$ cat config.mk
export PLATFORM = ihp-sg13g2
export DESIGN_NAME = hazard_unit
export DESIGN_NICKNAME = d
export VERILOG_FILES = /design/src/rtl/hazard_unit.sv
export SDC_FILE = /design/constraint.sdc
export NUM_CORES = 1
export LEC_CHECK = 0
export BUFFER_PORTS_ARGS = -buffer_cell sg13g2_buf_2
export CORE_AREA = 20 20 83 86
export CTS_CLUSTER_DIAMETER = 80
export DETAILED_ROUTE_END_ITERATION = 8
export DIE_AREA = 0 0 103 106
export PLACE_DENSITY = 0.81
export SYNTH_ARGS = -nofsm -noshare
export SYNTH_HDL_FRONTEND = slang
export SYNTH_SLANG_ARGS = --single-unit
$ cat constraint.sdc
create_clock -name Clock -period 0.8 [get_ports Clock]
set_input_delay 0.16 -clock Clock [delete_from_list [all_inputs] [get_ports Clock]]
set_output_delay 0.16 -clock Clock [all_outputs]
set_load 0.005 [all_outputs]
$ cat src/rtl/hazard_unit.sv
// ---------------------------------------------------------------------------
// hazard_unit
//
// Pipeline interlock controller for the five-stage core. Sits beside the
// decode stage and sequences the decode/issue boundary:
//   - load-use hazard detection against the DEC register read ports
//   - structural hazard on the multi-cycle multiplier
//   - wrong-path squash on taken branches (resolved in EX) and jumps (DEC)
//
// Optional feature macro: HAZARD_STATS_EN
//   defined   : StallCount / FlushCount are free-running 32-bit event
//               counters (wrap from 0xFFFFFFFF to 0).
//   undefined : no counter flops are built; both outputs are tied to zero.
//
// Parameters
//   MUL_CYCLES   multiplier occupancy in cycles after issue (legal 2..15)
//
// Ports
//   Clock        in   core clock, rising edge
//   nReset       in   asynchronous active-low reset
//   DecRsAddr    in   rs field of the DEC instruction
//   DecRtAddr    in   rt field of the DEC instruction
//   DecUsesRs    in   DEC instruction reads rs
//   DecUsesRt    in   DEC instruction reads rt
//   DecMULOp     in   DEC instruction is a multiplier op
//   ExMemRead    in   EX instruction is a load
//   ExRAddr      in   destination register of the EX instruction
//   BranchTaken  in   branch resolved taken in EX this cycle
//   DecJump      in   jump decoded in DEC this cycle
//   StallPC      out  hold the PC
//   StallIFDEC   out  hold the IF/DEC register
//   BubbleEX     out  load a NOP into DEC/EX
//   FlushIFDEC   out  load a NOP into IF/DEC
//   MulBusy      out  multiplier occupied
//   MulDone      out  one-cycle pulse in the final busy cycle
//   StallCount   out  stall-cycle counter
//   FlushCount   out  flush-event counter
// ---------------------------------------------------------------------------
module hazard_unit #(
   parameter int MUL_CYCLES = 4
) (
   input  logic        Clock,
   input  logic        nReset,
   input  logic [4:0]  DecRsAddr,
   input  logic [4:0]  DecRtAddr,
   input  logic        DecUsesRs,
   input  logic        DecUsesRt,
   input  logic        DecMULOp,
   input  logic        ExMemRead,
   input  logic [4:0]  ExRAddr,
   input  logic        BranchTaken,
   input  logic        DecJump,
   output logic        StallPC,
   output logic        StallIFDEC,
   output logic        BubbleEX,
   output logic        FlushIFDEC,
   output logic        MulBusy,
   output logic        MulDone,
   output logic [31:0] StallCount,
   output logic [31:0] FlushCount
);

   typedef enum logic {
      IDLE     = 1'b0,
      MUL_BUSY = 1'b1
   } state_t;

   localparam logic [3:0] MUL_LOAD = 4'(MUL_CYCLES);

   logic [3:0] mul_cnt_reg;
   logic [3:0] mul_cnt_next;
   state_t     state;
   logic       load_use;
   logic       mul_haz;
   logic       stall;
   logic       flush;
   logic       mul_issue;

   // The FSM state is just a view of the occupancy counter.
   assign state = (mul_cnt_reg != 4'd0) ? MUL_BUSY : IDLE;

   // -----------------------------------------------------------------------
   // State register: the multiplier occupancy down-counter.
   // -----------------------------------------------------------------------
   always_ff @(posedge Clock or negedge nReset) begin
      if (!nReset) begin
         mul_cnt_reg <= 4'd0;
      end else begin
         mul_cnt_reg <= mul_cnt_next;
      end
   end

   // -----------------------------------------------------------------------
   // Hazard detection, next-state and outputs.
   // -----------------------------------------------------------------------
   always_comb begin
      load_use     = 1'b0;
      mul_haz      = 1'b0;
      stall        = 1'b0;
      flush        = 1'b0;
      mul_issue    = 1'b0;
      mul_cnt_next = mul_cnt_reg;
      StallPC      = 1'b0;
      StallIFDEC   = 1'b0;
      BubbleEX     = 1'b0;
      FlushIFDEC   = 1'b0;
      MulBusy      = 1'b0;
      MulDone      = 1'b0;

      // r0 is hard-wired zero, so a load targeting it never creates a hazard.
      load_use = ExMemRead && (ExRAddr != 5'd0) &&
                 ((DecUsesRs && (DecRsAddr == ExRAddr)) ||
                  (DecUsesRt && (DecRtAddr == ExRAddr)));

      // A MUL waiting while the counter sits at 1 may issue: the unit frees
      // up at the coming edge, giving back-to-back MULs without a gap.
      mul_haz = DecMULOp && (mul_cnt_reg > 4'd1);

      // A taken branch kills the DEC instruction, so stalling it is moot.
      stall = (load_use || mul_haz) && !BranchTaken;

      // Branch beats stall beats jump.
      flush = BranchTaken || (DecJump && !stall);

      StallPC    = stall;
      StallIFDEC = stall;
      BubbleEX   = stall || BranchTaken;
      FlushIFDEC = flush;

      // A MUL already in flight keeps counting down through a branch flush;
      // only a MUL still sitting in DEC is prevented from issuing.
      mul_issue = DecMULOp && !stall && !BranchTaken;

      case (state)
         IDLE: begin
            if (mul_issue) begin
               mul_cnt_next = MUL_LOAD;
            end
         end
         MUL_BUSY: begin
            MulBusy = 1'b1;
            MulDone = (mul_cnt_reg == 4'd1);
            if (mul_issue) begin
               mul_cnt_next = MUL_LOAD;
            end else begin
               mul_cnt_next = mul_cnt_reg - 4'd1;
            end
         end
         default: begin
            mul_cnt_next = 4'd0;
         end
      endcase
   end

   // -----------------------------------------------------------------------
   // Optional event counters.
   // -----------------------------------------------------------------------
`ifdef HAZARD_STATS_EN
   logic [31:0] stall_count_reg;
   logic [31:0] flush_count_reg;

   // Natural 32-bit overflow provides the wrap to zero.
   always_ff @(posedge Clock or negedge nReset) begin
      if (!nReset) begin
         stall_count_reg <= 32'd0;
         flush_count_reg <= 32'd0;
      end else begin
         if (stall) begin
            stall_count_reg <= stall_count_reg + 32'd1;
         end
         if (flush) begin
            flush_count_reg <= flush_count_reg + 32'd1;
         end
      end
   end

   assign StallCount = stall_count_reg;
   assign FlushCount = flush_count_reg;
`else
   assign StallCount = 32'd0;
   assign FlushCount = 32'd0;
`endif

endmodule

# [Yosys cells after proc, flatten, opt, wreduce, memory -nomap -nowiden]
# Index checks and enable logic that the tools add are counted.
[classes] add_sub_neg=1 magnitude_cmp=1 muxes=6 bitwise=1 eq_ne=4 n_reduce_logical=17
[ops] operator="5-bit == test" n=2
[ops] operator="1-bit logical AND" n=9
[ops] operator="4-bit 2-to-1 mux" n=2
[ops] operator="4-bit one-hot mux with 2 select lines" n=1
[ops] operator="5-bit nonzero test" n=1
[ops] operator="4-bit by 1-bit == test with 1-bit output (second input constant)" n=1
[ops] operator="4-bit by 1-bit > comparator with 1-bit output (second input constant)" n=1
[ops] operator="1-bit logical OR" n=4
[ops] operator="4-bit nonzero test" n=1
[ops] operator="4-bit by 1-bit subtractor with 4-bit output (second input constant)" n=1
[ops] operator="1-bit 2-to-1 mux" n=3
[ops] operator="1-bit logical NOT" n=2
[ops] operator="2-bit inequality test (second input constant)" n=1
[ops] operator="1-bit NOT" n=1
[word_totals] out_inout_bits=70 in_bits=23 word_cells=31 register_bits=4

# [Longest topological paths before layout]
# Gate-level depths: netlist of run 1.
[logic_depth] ltp_word=11 depth_mapped=5 depth_no_buf=5

# [Worst setup path after synthesis of run 1]
# Ideal clock, no wire load.
[synth_timing] kind="input to output" from="input ExRAddr[3]" to="output StallPC" cell_stages=5 required_time_ns=0.640 arrival_ns=0.734 path_buffers=1 path_slack_ns=-0.094 path_cell_list="xor2_1 -> nor4_2 -> a22oi_1 -> o21ai_1 -> buf_1"
[synth_between] elab_chain_cells=6 elab_cells_between_ends=10 cone_classes="2 x eq/ne; 8 x reduce/logical"
[synth_lines] item="start, declared" line="50" rtl="input logic [4:0] ExRAddr,"
[synth_lines] item="5-bit == test (on tied branches)" line="112, 113"
[synth_lines] item="1-bit logical AND (on tied branches)" line="112, 113"
[synth_lines] item="1-bit logical OR" line="112" rtl="((DecUsesRs && (DecRsAddr == ExRAddr)) ||"
[synth_lines] item="1-bit logical AND (*)" line="111" rtl="load_use = ExMemRead && (ExRAddr != 5'd0) &&"
[synth_lines] item="1-bit logical OR (*)" line="120" rtl="stall = (load_use || mul_haz) && !BranchTaken;"
[synth_lines] item="1-bit logical AND (*)" line="120"
[synth_lines] item="end, declared" line="53" rtl="output logic StallPC,"
# Mark *: on every way between the ends. The rest lies on a longest branch, timed or not.

# [Worst setup path in the final report of run 1]
[layout_timing] from="input DecRsAddr[0]" to="output BubbleEX"
[layout_between] elab_chain_cells=7
[layout_lines] item="start, declared" line="44" rtl="input logic [4:0] DecRsAddr,"
[layout_lines] item="5-bit == test" line="112"
[layout_lines] item="1-bit logical AND" line="112"
[layout_lines] item="1-bit logical OR" line="112"
[layout_lines] item="1-bit logical AND" line="111"
[layout_lines] item="1-bit logical OR" line="120"
[layout_lines] item="1-bit logical AND" line="120"
[layout_lines] item="1-bit logical OR" line="127" rtl="BubbleEX = stall || BranchTaken;"
[layout_lines] item="end, declared" line="55" rtl="output logic BubbleEX,"
# Every way passes these cells.

==> results.tsv, run 1 <==
metric	value	unit
static leakage	0.144	uW
routed vias/inst	3.32	
relative slew slack	94.7	%
Post-Synthesis Cell Area	1130	um^2
number of global-route vias before repair	583	
Synthesis Warnings	1	
post-layout util	41.3	%
RePlAce Congestion	0.616	
cell with the most instances on the worst path	buf_2	
Yosys reg bits	4	
share of post-route cells with drive strength above 1	26.7	%
DIE WIDTH	103	um
most instantiated library cell after synthesis	buf_1	
worst slew pin tran	132	ps
max reg flops	4	
GRT overflow	0	
Critical Path Sink Type	output pin	
hold buffer count at CTS	0	
most instantiated cells after synthesis	65 x buf_1, 8 x xor2_1, 5 x o21ai_1, 4 x dfrbpq_1, 4 x nand2b_1	
register area share after synthesis	17.3	%
Area contributors post-synth	buf_1 42%, dfrbpq_1 17%, xor2_1 10%	
Worst Setup SP	DecRsAddr[0]	
Arr. time, crit path	880	ps
drt initial violations	11	
RSZ-0062 raised after global routing	yes	
first-pass GRT wire length	4900	um
Switching Fraction	30.2	%
Mean Syn Cell Area	10.2	um^2
CP cell instances	buf_2 > xor2_1 > nor4_2 > a22oi_1 > nor2_2 > or3_1 > buf_2	
DRT Wirelength	3540	um
total negative slack	-1010	ps
Final Hold Viols	0	
critical path's top delay family	simple AND/OR/NAND/NOR gates	
CTS buffer count	3	
synthesized instance count	111	
core area	3770	um^2
initial antenna violation count	0	
max-fanout violation count	0	
Synth area leader	buf_1	
combinational share of power	47.0	%
Final #Nets	171	
gr usage total	4.36	%
1st-pass router iterations	4	
CTS sink cnt	4	
Clock power frac	12.4	%
routed len/inst	24.3	um
Die H	106	um
Post-DP HPWL	3140	um
class of the worst hold path	input pin to asynchronous set/reset pin	
crit-path max FO	3	
Critical path buffers and inverters	2	
worst r2r dst	mul_cnt_reg[2]	
Skew-Pair Late Insertion Delay	130	ps
post-synth top area share	41.7	%
R2R Setup Slk	50	ps
Die Footprint	10900	um^2
crit path capture	BubbleEX	
largest net degree at the start of global routing	6	
final worst path period need	1040	ps
final slew viol count	0	
clock-pin slew on the worst setup and hold paths	30	ps
vias	485	
Crit Reg-Reg Startpoint	mul_cnt_reg[1]	
Switch Pwr	294	uW
effective utilization at floorplan	30.0	%
Total Power	973	uW
setup ws final	-237	ps
WP depth	7	
FMAX	0.964	GHz
Power per Cell Area	625	nW/um^2
Critical Path Slowest Stage Cell	nor4_2	
P&R area growth vs syn	37.7	%
Min Hold Slack	222	ps
startpoint types	input pin	
DRC	0	
Pint	679	uW
violated checks	negative setup slack	
Antenna diodes	0	
Setup Viol. Count Final	7	
final clock skew	2.86	ps
CTS tree	built	
Row Count	16	
Root Driver	buf_2	
R2R depth	5	
IO buf count	28	
CP Data Required Time	640	ps
VDD IR max	0.00242	V
Cell variety after synth	21	
Main synth FF type	dfrbpq_1	
Ports	93	
htree depth	1	
critical path class	input pin to output pin	
final worst-path cycle share	130	%
status	finished with violations	
Crit path largest cell delay	130	ps
# Taps	0	
Reg power frac	40.6	%
remaining antenna violation count after routing	0	
Max Cap Viol	0	
clock buffer depth	2	
[routing by layer]
| layer | track usage, % | vias up | wire [um] |
|---|---|---|---|
| Metal2 | 11.4 | 192 | 2070 |
| Metal4 | 0 | 0 | 0 |
| Metal1 | - | 293 | - |
| Metal5 | 0 | - | 0 |
| Metal3 | 6.78 | 0 | 1470 |
[area by class of cell]
class                           instances  area (um^2)
Multi-Input combinational cell         38          439
Sequential cell                         4          200
Inverter                                3         16.3
Tie cell                               64          464
Fill cell                             252         2220
Clock buffer                            3         27.2
Timing Repair Buffer                   34          410
[power by group through the flow]
stage,Clock (uW),Combinational (uW),Sequential (uW)
after floorplan,0,273,395
after global placement,0,374,396
after detailed placement,0,376,396
after CTS,122,430,395
after global routing,134,521,404
final,120,458,395
[worst register-to-register path, stage by stage (launching register included)]
cell	delay [ps]
dfrbpq_2	180
nor3_2	120
buf_2	110
buf_2	80
nand2_1	50
o21ai_1	80
[layout by cell type, fill, tap and decap left out, drive strengths merged, types with 2 or more instances in the layout]
cell type	n
nor2	2
nor3	2
nor2b	2
inv	3
xor2	8
nor4	2
and2	3
o21ai	5
buf	37
tielo	64
xnor2	2
nand2	2
a21oi	2
dfrbpq	4
nand2b	4
[per-stage QoR]
step,area (um^2),std cells,setup WS [ps]
finish,1560,146,-237
global placement,1400,141,-229
CTS,1550,147,-232
detailed placement,1400,141,-240
global route,1560,146,-264
floorplan,1590,174,-87.4
[cell families (layout without fill, tap and decap cells)]
logic type / after synthesis / count (layout) / share of synthesized area (%)
AOI/OAI and AO/OA: 8 / 8 / 6.58
and+or+nand+nor: 20 / 20 / 19.4
other: 1 / 64 / 0.642
xor gates and xnor gates: 10 / 10 / 12.8
DFF: 4 / 4 / 17.3
buffers and inverters: 68 / 40 / 43.2
[worst min-delay path by stage]
stage                   start             end  slack [ps]  cells after the start
2_1_floorplan          nReset  mul_cnt_reg[0]         260                      0
3_3_place_gp   mul_cnt_reg[0]  mul_cnt_reg[0]         290                      1
3_5_place_dp   mul_cnt_reg[0]  mul_cnt_reg[0]         290                      1
4_1_cts                nReset  mul_cnt_reg[3]         220                      1
5_1_grt                nReset  mul_cnt_reg[3]         220                      1
6_report               nReset  mul_cnt_reg[3]         220                      1
[repair_timing]
action,in CTS,in global routing
setup buffers,3,1
gates resized for setup,8,3
endpoints found under the setup margin,7,7
endpoints found under the hold margin,0,0
pin swaps,13,8
(Power assumes the default switching activity.)
==> run 2: changes to the inputs <==
--- a/config.mk
+++ b/config.mk
@@ -10,7 +10,7 @@
 export CTS_CLUSTER_DIAMETER = 80
 export DETAILED_ROUTE_END_ITERATION = 8
 export DIE_AREA = 0 0 103 106
-export PLACE_DENSITY = 0.81
+export PLACE_DENSITY = 0.78
 export SYNTH_ARGS = -nofsm -noshare
 export SYNTH_HDL_FRONTEND = slang
 export SYNTH_SLANG_ARGS = --single-unit
==> run 2 against run 1 <==
Net effect: the flow still finishes with violations (negative setup slack); non-clock buffer count rose by 2; clock power barely moved; flip-flop and latch count did not move; clock skew rose by 1.3 ps; critical path depth fell by 1; setup slack improved by 13 ps; routed wire length fell by 1.7%; die area did not move; sequential power rose by 1%; sequential share of layout area fell by 0.35 points; register-to-register slack got worse by 30 ps; worst hold slack improved by 3.1 ps; largest power group unchanged.
==> results.tsv, run 2 (synthesis results as in run 1) <==
metric	value	unit	change
status	finished with violations		
violated checks	negative setup slack		
class of the worst hold path	input pin to asynchronous set/reset pin		
startpoint types	input pin		
CTS buffer count	3		unchanged
VDD IR max	0.00438	V	+81%
Skew-Pair Late Insertion Delay	140	ps	about the same
max-fanout violation count	0		unchanged
final clock skew	4.18	ps	+1.32 ps
largest net degree at the start of global routing	6		unchanged
Antenna diodes	0		unchanged
CTS sink cnt	4		unchanged
crit-path max FO	3		unchanged
drt initial violations	10		-1
final worst path period need	1020	ps	-12.7 ps
R2R depth	6		+1
Critical Path Sink Type	output pin		
Ports	93		unchanged
DRT Wirelength	3480	um	-1.7%
htree depth	1		unchanged
first-pass GRT wire length	4690	um	-4.3%
Final #Nets	173		+1.2%
routed len/inst	23.5	um	-3.1%
Power per Cell Area	693	nW/um^2	+11%
Max Cap Viol	0		unchanged
# Taps	0		unchanged
DRC	0		unchanged
RSZ-0062 raised after global routing	yes		
RePlAce Congestion	0.606		-1.6%
1st-pass router iterations	3		-1
critical path class	input pin to output pin		
share of post-route cells with drive strength above 1	28.4	%	+1.7 points
final worst-path cycle share	128	%	-1.6 points
Post-DP HPWL	3080	um	-1.9%
clock buffer depth	2		unchanged
Die Footprint	10900	um^2	unchanged
Arr. time, crit path	860	ps	-20 ps
CP Data Required Time	640	ps	about the same
vias	492		+1.4%
CTS tree	built		
number of global-route vias before repair	588		+0.86%
pre-CTS setup slack	-247	ps	-7.38 ps
multi-input logic area	443	um^2	+0.83%
Seq. cell area	201	um^2	+0.91%
core area	3770	um^2	unchanged
Final Hold Viols	0		unchanged
Root Driver	buf_2		
GRT overflow	0		unchanged
gr usage total	4.23	%	-0.13 points
routed vias/inst	3.32		about the same
static leakage	0.142	uW	-1.3%
commonest non-fill, non-tap cell in the layout	tielo		
most frequent cells in the layout	64 x tielo, 27 x buf_2, 8 x xor2_1		
worst slew pin tran	137	ps	+4.66 ps
FMAX	0.976	GHz	+1.2%
Row Count	16		unchanged
Layout fillers	252		unchanged
initial antenna violation count	0		unchanged
P&R area growth vs syn	42.9	%	
setup ws final	-224	ps	+12.7 ps
final slew viol count	0		unchanged
effective utilization at floorplan	30.0	%	unchanged
max reg flops	4		unchanged
Setup Viol. Count Final	7		unchanged
relative slew slack	94.6	%	-0.19 points
Die H	106	um	unchanged
DIE WIDTH	103	um	unchanged
hold buffer count at CTS	0		unchanged
Min Hold Slack	225	ps	+3.12 ps
remaining antenna violation count after routing	0		unchanged
IO buf count	28		unchanged
clock-pin slew on the worst setup and hold paths	30	ps	about the same
-- run 2: worst paths after layout --
check / slack (ps) / from / end
worst min register to register: 290 / mul_cnt_reg[0] / mul_cnt_reg[0]
min in group Clock: 260 / BranchTaken / mul_cnt_reg[2]
worst max register to register: 20 / mul_cnt_reg[2] / mul_cnt_reg[2]
worst max-delay path: -220 / ExRAddr[0] / BubbleEX
worst min-delay path: 220 / nReset / mul_cnt_reg[2]
max in group asynchronous: 550 / nReset / mul_cnt_reg[0]
-- run 2: through the flow --
stage	TNS, ps	utilization (%)	std cells	instance area, um^2	total power, uW
3_5_place_dp	-1080	37.1	141	1400	772
2_1_floorplan	-144	-	174	1590	668
6_report	-1050	42.8	148	1610	1120
3_3_place_gp	-995	37.1	141	1400	770
4_1_cts	-1100	41.9	148	1580	988
5_1_grt	-1520	42.8	148	1610	1210
-- run 2: power by group --
group          internal, uW  switching [uW]
registers               371            29.1
clock network          73.0            48.6
logic                   350             247
total                   794             325
-- run 2: critical path: stages --
cell and delay (ps):
buf_16 60, or4_1 210, o21ai_1 140, nor2_2 80, or3_1 150, buf_2 80
-- run 2: timing repair --
action	in CTS	in global routing
setup buffers	6	1
resized for setup	11	6
setup endpoints to repair	7	8
pin swaps	11	7
cloned	0	0
-- run 2: per-layer routing --
layer / wire, um / GRT usage, %
Metal2: 1910 / 10.4
Metal3: 1550 / 6.98
Metal4: 14 / 0
Metal5: 0 / 0
-- run 2: layout make-up --
cell class,count,area share [%]
tie cells,64,28.8
inverters,3,1.01
clock buffers,3,1.69
flip-flops and latches,4,12.5
multi-input cells,38,27.4
repair buffers,36,28.7
==> run 3: changes to the inputs <==
==> config.mk (replaced) <==
export PLATFORM = ihp-sg13g2
export DESIGN_NAME = hazard_unit
export DESIGN_NICKNAME = d
export VERILOG_FILES = /design/src/rtl/hazard_unit.sv
export SDC_FILE = /design/constraint.sdc
export NUM_CORES = 1
export LEC_CHECK = 0
export CORE_AREA = 20 20 83 86
export CTS_CLUSTER_DIAMETER = 80
export DETAILED_ROUTE_END_ITERATION = 8
export DIE_AREA = 0 0 103 106
export DONT_BUFFER_PORTS = 1
export PLACE_DENSITY = 0.51
export RECOVER_POWER = 50
export SYNTH_ARGS = -nofsm -noshare
export SYNTH_HDL_FRONTEND = slang
export SYNTH_SLANG_ARGS = --single-unit
==> run 3 against run 2 <==
Net effect: the run still ends with negative setup slack unresolved; clock power about the same; setup slack improved by 130 ps; critical path depth is 2 lower; flip-flop and latch count is the same; cell count down 19%; core utilization is 10 points lower; non-clock buffer count is 28 lower; global-route usage fell by 0.45 points; worst hold slack worse by 100 ps; highest routed layer unchanged.
==> results.tsv, run 3 (synthesis results as in run 1) <==
metric	value	unit	change
crit-path max FO	3		unchanged
clock buffer depth	2		unchanged
status	finished with violations		
number of global-route vias before repair	479		-19%
Crit path largest cell delay	200	ps	about the same
VDD IR max	0.00293	V	-33%
Clock power frac	12.6	%	+1.7 points
Switch Pwr	286	uW	-12%
Pint	655	uW	-17%
FMAX	1.11	GHz	+14%
final worst-path cycle share	112	%	-16 points
initial antenna violation count	0		unchanged
Post-DP HPWL	2970	um	-3.4%
IO buf count	0		-100%
Reg power frac	42.6	%	+6.9 points
P&R area growth vs syn	8.51	%	
share of post-route cells with drive strength above 1	10.0	%	-18 points
Switching Fraction	30.4	%	+1.3 points
CTS buffer count	3		unchanged
core area	3770	um^2	unchanged
Metal3 wire len	1290	um	-17%
DRC	0		unchanged
effective utilization at floorplan	30.0	%	unchanged
startpoint types	input pin		
DIE WIDTH	103	um	unchanged
max reg flops	4		unchanged
Critical Path Sink Type	output pin		
Final #Nets	145		-16%
commonest non-fill, non-tap cell in the layout	tielo		
Skew-Pair Late Insertion Delay	130	ps	about the same
critical path's top delay family	simple AND/OR/NAND/NOR gates		
Ports	93		unchanged
Layout fillers	267		+6.0%
final worst path period need	899	ps	-125 ps
DRT Wirelength	3230	um	-7.2%
GR Util Metal4	0	%	unchanged
Final Hold Viols	0		unchanged
Critical path buffers and inverters	0		-2
CTS sink cnt	4		unchanged
Die Footprint	10900	um^2	unchanged
most frequent cells in the layout	64 x tielo, 8 x xor2_1, 6 x buf_1, 5 x o21ai_1		
WL Metal4	4	um	-71%
remaining antenna violation count after routing	0		unchanged
Die H	106	um	unchanged
routed len/inst	26.9	um	+14%
dpl cells	112		-21%
CP cell instances	or4_1 > o21ai_1 > nor2_2 > or3_1		
Antenna diodes	0		unchanged
WL Metal2	1940	um	+1.3%
largest net degree at the start of global routing	6		unchanged
class of the worst hold path	input pin to asynchronous set/reset pin		
first-pass GRT wire length	4080	um	-13%
Metal3 Resource Use GR	6.02	%	-0.95 points
final clock skew	1.30	ps	-2.87 ps
post-layout util	32.5	%	-10 points
static leakage	0.158	uW	+11%
Power per Cell Area	768	nW/um^2	+11%
RePlAce Congestion	0.629		+3.9%
final slew viol count	0		unchanged
htree depth	1		unchanged
relative slew slack	92.6	%	-1.9 points
Root Driver	buf_2		
1st-pass router iterations	4		+1
Metal2 GRT Util	9.61	%	-0.83 points
Setup Viol. Count Final	5		-2
# Taps	0		unchanged
combinational share of power	44.7	%	-8.7 points
Critical Path Slowest Stage Cell	or4_1		
routed vias/inst	3.43		+3.3%
Layout Cells excl Fill	120		-19%
Arr. time, crit path	740	ps	-120 ps
clock-pin slew on the worst setup and hold paths	30	ps	about the same
vias	412		-16%
RSZ-0062 raised after global routing	yes		
critical path class	input pin to output pin		
busiest grt layer	Metal2		
CTS tree	built		
Max Cap Viol	0		unchanged
gr usage total	3.78	%	-0.45 points
Row Count	16		unchanged
worst slew pin tran	184	ps	+47.8 ps
GRT overflow	0		unchanged
drt initial violations	20		+10
setup ws final	-99.1	ps	+125 ps
CP Data Required Time	640	ps	about the same
max-fanout violation count	0		unchanged
violated checks	negative setup slack		
-- run 3: area by class of cell --
type / instances / area [um^2] / area share, %
clock buffer: 3 / 27.2 / 2.22
tie: 64 / 464 / 37.9
sequential: 4 / 200 / 16.3
inverter: 3 / 16.3 / 1.33
timing repair buffer: 8 / 76.2 / 6.21
multi-input combinational: 38 / 443 / 36.1
-- run 3: final timing paths --
check | from | endpoint | slack, ps | cells past startpoint
setup / recovery | ExRAddr[4] | BubbleEX | -100 | 4
max in group asynchronous | nReset | mul_cnt_reg[0] | 660 | 0
min in group Clock | BranchTaken | mul_cnt_reg[2] | 190 | 3
hold / removal | nReset | mul_cnt_reg[3] | 120 | 0
hold reg to reg | mul_cnt_reg[0] | mul_cnt_reg[0] | 300 | 1
setup reg to reg | mul_cnt_reg[1] | mul_cnt_reg[2] | 50 | 5
-- run 3: what timing repair did --
action                     CTS  global route
gates resized for setup      2             5
hold buffers                 0             0
pin swaps                    4             4
setup endpoints to repair    6             7
setup buffers                2             5
-- run 3: stage by stage --
stage / setup WS [ps] / hold WS [ps] / TNS, ps / total power, uW / area [um^2]
detailed placement: -113 / 259 / -512 / 674 / 1140
finish: -99.1 / 122 / -359 / 942 / 1230
global placement: -96.0 / 259 / -426 / 673 / 1140
CTS: -108 / 119 / -438 / 825 / 1180
global route: -148 / 108 / -699 / 1010 / 1230
floorplan: -87.4 / 257 / -144 / 668 / 1590
-- run 3: worst register-to-register path, delay by kind of cell (launching register included) --
kind                   cells  stage delay (ps)
AND/OR/NAND/NOR            2              160
buffers and inverters      2              210
flip-flops                 1              180
AO/OA/AOI/OAI              1               80
-- run 3: power groups by stage --
stage	registers, uW	logic (uW)	clock network (uW)
floorplan	395	273	0
global placement	396	277	0
detailed placement	397	277	0
CTS	398	305	122
global route	405	471	135
finish	402	421	119
-- run 3: per-layer routing --
layer   vias up  share of wire (%)
Metal1      240                  -
Metal2      170                 60
Metal3        2                 40
Metal4        0               0.12
Metal5        -                  0
